**config.mk**
```make
export PLATFORM = ihp-sg13g2
export DESIGN_NAME = multi_reg_addr_sequencer
export DESIGN_NICKNAME = d
export VERILOG_FILES = /design/src/rtl/multi_reg_addr_sequencer_pkg.sv /design/src/rtl/multi_reg_addr_sequencer_ffs.sv /design/src/rtl/multi_reg_addr_sequencer.sv
export SDC_FILE = /design/constraint.sdc
export NUM_CORES = 1
export LEC_CHECK = 0
export ABC_AREA = 1
export ABC_CLOCK_PERIOD_IN_PS = 2100
export BUFFER_PORTS_ARGS = -buffer_cell sg13g2_buf_4
export CAP_MARGIN = 0
export CORE_UTILIZATION = 25
export DETAILED_ROUTE_END_ITERATION = 10
export PLACE_DENSITY = 0.44
export RECOVER_POWER = 25
export SLEW_MARGIN = 0
export SYNTH_ARGS = -nofsm -noshare
export SYNTH_HDL_FRONTEND = slang
export SYNTH_SLANG_ARGS = --single-unit
```
**constraint.sdc**
```tcl
create_clock -name clk_i -period 2.1 [get_ports clk_i]
set_clock_uncertainty 0.05 [all_clocks]
set_input_delay 0.315 -clock clk_i [delete_from_list [all_inputs] [get_ports clk_i]]
set_output_delay 0.315 -clock clk_i [all_outputs]
set_load 0.01 [all_outputs]
```
**src/rtl/multi_reg_addr_sequencer_pkg.sv**
```systemverilog
// Shared definitions for the multi-register address sequencer: op encoding,
// architectural register numbers and sequencer states.
package multi_reg_addr_sequencer_pkg;

  typedef enum logic [1:0] {
    MR_PUSH = 2'd0,
    MR_POP  = 2'd1,
    MR_STM  = 2'd2,
    MR_LDM  = 2'd3
  } mr_op_e;

  typedef enum logic [1:0] {
    S_IDLE  = 2'd0,
    S_ISSUE = 2'd1,
    S_WB    = 2'd2
  } seq_state_e;

  localparam int SP_REG_NUM = 13;
  localparam int LR_REG_NUM = 14;
  localparam int PC_REG_NUM = 15;

endpackage

```
**src/rtl/multi_reg_addr_sequencer_ffs.sv**
```systemverilog
// Lowest-set-bit finder: index of the least significant 1 plus an any-set flag.
module find_first_set #(
  parameter int WIDTH = 16
) (
  input  logic [WIDTH-1:0]         vec,
  output logic [$clog2(WIDTH)-1:0] idx,
  output logic                     any
);

  // Scan from the top down so the lowest set bit is the last to win
  always_comb begin
    idx = '0;
    any = 1'b0;
    for (int i = WIDTH - 1; i >= 0; i--) begin
      if (vec[i]) begin
        idx = ($clog2(WIDTH))'(i);
        any = 1'b1;
      end else begin
        idx = idx;
      end
    end
  end

endmodule

```
**src/rtl/multi_reg_addr_sequencer.sv**
```systemverilog
// Expands PUSH/POP/STM/LDM into one beat per transferred register, in
// ascending register order, followed by a single base-writeback cycle.
module multi_reg_addr_sequencer
  import multi_reg_addr_sequencer_pkg::*;
#(
  parameter int ADDR_WIDTH     = 4,
  parameter int REG_LIST_WIDTH = 8,
  parameter int OFF_WIDTH      = 8
) (
  input  logic                      clk_i,
  input  logic                      rst_n_i,
  input  logic                      instr_valid_i,
  output logic                      instr_ready_o,
  input  mr_op_e                    op_i,
  input  logic [REG_LIST_WIDTH-1:0] reg_list_i,
  input  logic                      extra_reg_i,
  input  logic [ADDR_WIDTH-1:0]     base_reg_i,
  input  logic                      flush_i,
  output logic                      beat_valid_o,
  input  logic                      beat_ready_i,
  output logic [ADDR_WIDTH-1:0]     beat_reg_addr_o,
  output logic [ADDR_WIDTH-1:0]     beat_base_addr_o,
  output logic [OFF_WIDTH-1:0]      beat_offset_o,
  output logic                      beat_is_load_o,
  output logic                      beat_last_o,
  output logic                      wb_valid_o,
  output logic [ADDR_WIDTH-1:0]     wb_reg_o,
  output logic [OFF_WIDTH-1:0]      wb_offset_o,
  output logic                      busy_o
);

  localparam int MASK_W = 2**ADDR_WIDTH;

  seq_state_e              state_r;
  mr_op_e                  op_r;
  logic [MASK_W-1:0]       mask_r;
  logic [ADDR_WIDTH-1:0]   n_r;
  logic [ADDR_WIDTH-1:0]   k_r;
  logic [ADDR_WIDTH-1:0]   base_r;
  logic                    base_in_mask_r;

  logic [MASK_W-1:0]       new_mask_s;
  logic [ADDR_WIDTH-1:0]   new_cnt_s;
  logic [ADDR_WIDTH-1:0]   new_base_s;
  logic [MASK_W-1:0]       mask_nxt_s;
  logic [ADDR_WIDTH-1:0]   ffs_idx_s;
  logic                    ffs_any_s;
  logic [ADDR_WIDTH-1:0]   k_inc_s;

  // Byte offset of beat k: PUSH counts up from -4*N, everything else from 0
  function automatic logic [OFF_WIDTH-1:0] beat_off(input mr_op_e op,
                                                    input logic [ADDR_WIDTH-1:0] n,
                                                    input logic [ADDR_WIDTH-1:0] k);
    logic [OFF_WIDTH-1:0] kx;
    logic [OFF_WIDTH-1:0] nx;
    kx = OFF_WIDTH'(k) << 2;
    nx = OFF_WIDTH'(n) << 2;
    return (op == MR_PUSH) ? (kx - nx) : kx;
  endfunction

  function automatic logic [OFF_WIDTH-1:0] wb_off(input mr_op_e op,
                                                  input logic [ADDR_WIDTH-1:0] n);
    logic [OFF_WIDTH-1:0] nx;
    nx = OFF_WIDTH'(n) << 2;
    return (op == MR_PUSH) ? (OFF_WIDTH'(0) - nx) : nx;
  endfunction

  // Register mask, transfer count and base for the instruction on the inputs
  always_comb begin
    new_mask_s                        = '0;
    new_mask_s[REG_LIST_WIDTH-1:0]    = reg_list_i;
    new_mask_s[LR_REG_NUM]            = (op_i == MR_PUSH) && extra_reg_i;
    new_mask_s[PC_REG_NUM]            = (op_i == MR_POP) && extra_reg_i;
    new_cnt_s                         = '0;
    for (int i = 0; i < MASK_W; i++) begin
      new_cnt_s = new_cnt_s + ADDR_WIDTH'(new_mask_s[i]);
    end
    new_base_s = ((op_i == MR_PUSH) || (op_i == MR_POP)) ? ADDR_WIDTH'(SP_REG_NUM) : base_reg_i;
  end

  // Mask the next beat is picked from: fresh in IDLE, minus the issued bit in ISSUE
  always_comb begin
    k_inc_s = k_r + ADDR_WIDTH'(1);
    if (state_r == S_IDLE) begin
      mask_nxt_s = new_mask_s;
    end else if (state_r == S_ISSUE) begin
      mask_nxt_s = mask_r & ~(MASK_W'(1) << beat_reg_addr_o);
    end else begin
      mask_nxt_s = mask_r;
    end
  end

  find_first_set #(.WIDTH(MASK_W)) u_ffs (
    .vec (mask_nxt_s),
    .idx (ffs_idx_s),
    .any (ffs_any_s)
  );

  // Sequencer FSM; every output is registered here
  always_ff @(posedge clk_i or negedge rst_n_i) begin
    if (!rst_n_i) begin
      state_r          <= S_IDLE;
      op_r             <= MR_PUSH;
      mask_r           <= '0;
      n_r              <= '0;
      k_r              <= '0;
      base_r           <= '0;
      base_in_mask_r   <= 1'b0;
      instr_ready_o    <= 1'b1;
      beat_valid_o     <= 1'b0;
      beat_reg_addr_o  <= '0;
      beat_base_addr_o <= '0;
      beat_offset_o    <= '0;
      beat_is_load_o   <= 1'b0;
      beat_last_o      <= 1'b0;
      wb_valid_o       <= 1'b0;
      wb_reg_o         <= '0;
      wb_offset_o      <= '0;
      busy_o           <= 1'b0;
    end else if (flush_i) begin
      state_r       <= S_IDLE;
      beat_valid_o  <= 1'b0;
      wb_valid_o    <= 1'b0;
      instr_ready_o <= 1'b1;
      busy_o        <= 1'b0;
    end else begin
      case (state_r)
        S_IDLE: begin
          wb_valid_o <= 1'b0;
          if (instr_valid_i && ffs_any_s) begin
            state_r          <= S_ISSUE;
            op_r             <= op_i;
            mask_r           <= new_mask_s;
            n_r              <= new_cnt_s;
            k_r              <= '0;
            base_r           <= new_base_s;
            base_in_mask_r   <= new_mask_s[new_base_s];
            instr_ready_o    <= 1'b0;
            busy_o           <= 1'b1;
            beat_valid_o     <= 1'b1;
            beat_reg_addr_o  <= ffs_idx_s;
            beat_base_addr_o <= new_base_s;
            beat_offset_o    <= beat_off(op_i, new_cnt_s, '0);
            beat_is_load_o   <= (op_i == MR_POP) || (op_i == MR_LDM);
            beat_last_o      <= (new_cnt_s == ADDR_WIDTH'(1));
          end
        end
        S_ISSUE: begin
          if (beat_ready_i) begin
            mask_r <= mask_nxt_s;
            k_r    <= k_inc_s;
            if (beat_last_o) begin
              state_r      <= S_WB;
              beat_valid_o <= 1'b0;
              beat_last_o  <= 1'b0;
              // LDM that reloads its own base must not have that value overwritten
              wb_valid_o   <= !((op_r == MR_LDM) && base_in_mask_r);
              wb_reg_o     <= base_r;
              wb_offset_o  <= wb_off(op_r, n_r);
            end else begin
              beat_reg_addr_o <= ffs_idx_s;
              beat_offset_o   <= beat_off(op_r, n_r, k_inc_s);
              beat_last_o     <= ((k_r + ADDR_WIDTH'(2)) == n_r);
            end
          end
        end
        S_WB: begin
          state_r       <= S_IDLE;
          wb_valid_o    <= 1'b0;
          instr_ready_o <= 1'b1;
          busy_o        <= 1'b0;
        end
        default: begin
          state_r       <= S_IDLE;
          beat_valid_o  <= 1'b0;
          wb_valid_o    <= 1'b0;
          instr_ready_o <= 1'b1;
          busy_o        <= 1'b0;
        end
      endcase
    end
  end

endmodule

```
==> impl_metrics.toml <==
[setup_path]
cp.required_ps = 2110
criticalPathCategory = "flip-flop to flip-flop"
cp-end-kind = "flip-flop"
start_kind = "flip-flop"
crit_chain = "buf_1 -> nor3_2 -> buf_1 -> nand2_1 -> a21oi_1 -> a221oi_1 -> nor2_1 -> nand2b_1 -> nand2b_1 -> nor2b_1 -> o21ai_1 -> nor2_2 -> nor3_2 -> buf_8 -> buf_2 -> nor2_1 -> a21oi_1"
crit_path_top_delay_cell = "dfrbpq_1"
crit_arrival_ps = 1900
cpPeakStageDelay_ps = 210
cp_max_fo = 8
crit_family = "simple AND/OR/NAND/NOR gates"
crit_buf_inv = 4

[global_route]
grt_pass1_wl_mm = 25.3
grt_overflow = 0
grt_max_degree = 9
grt_antenna_before_repair = 0
grt_pass1_vias = 3792
grt_usage_pct = 5.49

[synth]
yosys_register_bits = 56
yosysSeqAreaShare_pct = 39.4
yosysWarnings = 1
yosysUniqueCellTypes = 34
netlist_instances = 533
syn_area_sq_mm = 0.00697
syn_avg_cell_area_sq_um = 13.1

[floorplanning]
die_height_microns = 202
die_area_sq_mm = 0.0408
ioPinCount = 54
die_w_microns = 202
initial_core_util_pct = 25.7
tap_cells = 0
core-area_sq_mm = 0.0271
rows = 43

[sta]
finalHoldViolCount = 0
min_period_ps = 1890
tightest_slew_ps = 317
fmax_ghz = 0.529
drv_fanout = 0
fin_setup_tns_ps = 0
finalMaxSlewViolations = 0
min_period_over_period_pct = 90.1
setup_viol = 0
fin_hold_ws_ps = 222
slew_headroom_pct = 87.3
rsz0062_at_grt = "no"

[clock_tree]
cts_tree = "done"
clock_path_buffers = 2
cts-buffers-inserted = 9
clk_latency_ps = 180
htree_num_levels = 3
cts_sinks = 56
cts.clk_slew.worst_paths_ps = 30
clock-root-buffer = "buf_8"

[finish]
design_area_sq_mm = 0.00813
fin_nets = 649
drive_gt1_share_pct = 19.8
area_delta_synth_final_pct = 16.7
num_antenna_cells = 0
fin_cells = 627
fillers = 1875

[power]
power.density_mw_per_mm2 = 547
p_total_mw = 4.45
p_leak_nw = 1210
vdd_drop_max_mv = 9.80

[detailed_routing]
wl_mm = 16.2
avgViaCountPerCell = 5.66
ant_nets = 0
dr_wl_metal4_microns = 348
num_vias = 3549
routedWlPerCell_microns = 25.9
firstDrtPassIters = 4
drc = 0
wl_metal2_mm = 8.04
routed-wl-metal3_mm = 7.85
drt_iter0_drc = 175

[placed_design]
io_buffers = 49
gp_congestion = 0.505
placed_area_sq_mm = 0.00787
dp.cells = 612
hpwl_mm = 13.5

[status]
outcome = "finished, final reports clean"

[flow_run]
drv_cap = 0

[min_path]
hold_class = "flip-flop to flip-flop"
[registers in the layout, summed over array words and instances, names as in the netlist]
register / cells
beat_reg_addr_o: 4
wb_reg_o: 4
wb_offset_o: 5
base_r: 4
state_r: 2
beat_valid_o: 1
base_in_mask_r: 1
n_r: 4
op_r: 2
k_r: 4
beat_last_o: 1
busy_o: 1
mask_r: 16
wb_valid_o: 1
instr_ready_o: 1
beat_offset_o: 5
[worst reg2reg max path: cells and delay by family (launching register included)]
kind / cells / stage delay, ps
and+or+nand+nor: 9 / 590
DFF: 1 / 210
AOI/OAI and AO/OA: 4 / 480
buffers and inverters: 4 / 440
[layout make-up]
cell class / count / area (sq um) / share of cell area [%]
clock buffer: 9 / 212 / 2.61
inverter: 87 / 526 / 6.47
multi-input combinational: 367 / 3410 / 41.9
sequential: 56 / 2750 / 33.8
tie: 4 / 29.0 / 0.357
timing repair buffer: 104 / 1210 / 14.9
[cells by family after synthesis]
group | count (synthesis) | synth area share [%]
xor gates and xnor gates | 17 | 3.54
DFF | 56 | 39.4
muxes | 4 | 1.04
AOI/OAI and AO/OA | 126 | 17.7
other | 1 | 0.104
and+or+nand+nor | 220 | 26.4
buffers and inverters | 109 | 11.8
[cell usage after synthesis (all sizes together)]
cell type	count	share of area [%]
a221oi	3	0.62
nor3	8	1.4
a22oi	15	2.3
and2	3	0.39
nor2b	10	1.4
a21o	3	0.55
nand4	2	0.31
nand2b	14	1.8
buf	22	4.3
xor2	5	1.0
xnor2	12	2.5
nor2	57	6.4
inv	87	7.6
tielo	1	0.10
a21oi	59	8.2
mux2	4	1.0
dfrbpq	56	39
o21ai	46	6.0
and3	1	0.18
nand3b	1	0.18
nand2	104	12
nand3	20	2.6
[final timing paths]
path                       slack [ps]                from  cells past startpoint        endpoint
min                               220           mask_r[8]                      2       mask_r[8]
min reg2reg                       220           mask_r[8]                      2       mask_r[8]
max in group asynchronous        1100             rst_n_i                      3  wb_offset_o[5]
min in group asynchronous         400             rst_n_i                      1       mask_r[6]
max                               210  beat_reg_addr_o[2]                     17       base_r[1]
max reg2reg                       210  beat_reg_addr_o[2]                     17       base_r[1]
[timing repair]
action,in CTS,in global routing
gates resized for setup,0,6
setup buffers,0,6
endpoints found under the setup margin,0,33
hold buffers,0,0
[cells in the final DEF, fill, tap and decap left out, types with 2 or more instances in the layout]
cell,instances
nor2_1,49
buf_8,15
xor2_1,5
nand2_2,18
nand4_1,2
dfrbpq_2,2
nor3_2,5
a21oi_2,7
a22oi_1,15
nand3_1,20
mux2_1,4
inv_4,4
and2_1,3
o21ai_1,46
nor2_2,8
dfrbpq_1,54
buf_1,46
inv_2,10
nand2_1,86
a21o_1,3
a21oi_1,52
nor3_1,3
nor2b_2,2
buf_2,4
a221oi_1,3
buf_4,48
tielo,4
nand2b_1,14
xnor2_1,12
inv_1,72
nor2b_1,8
[report_power, final]
| group | internal [mW] | switching (mW) |
|---|---|---|
| registers | 1.96 | 0.189 |
| clock network | 0.316 | 0.264 |
| logic | 0.767 | 0.949 |
| total | 3.04 | 1.40 |
[stage by stage]
stage | setup WS, ps | util, %
6_report | 208 | 30.0
5_1_grt | 10.2 | 30.0
4_1_cts | 145 | 29.9
3_5_place_dp | -2.96 | 29.1
3_3_place_gp | 14.8 | 29.1
2_1_floorplan | 422 | -
[metal layers]
metal / track usage, % / up-vias / share of wire [%]
Metal1: - / 1935 / -
Metal2: 12.8 / 1563 / 50
Metal3: 9.50 / 51 / 48
Metal4: 0 / 0 / 2.1
Metal5: 0 / - / 0
Note: power is estimated with default switching activity, not from simulation.
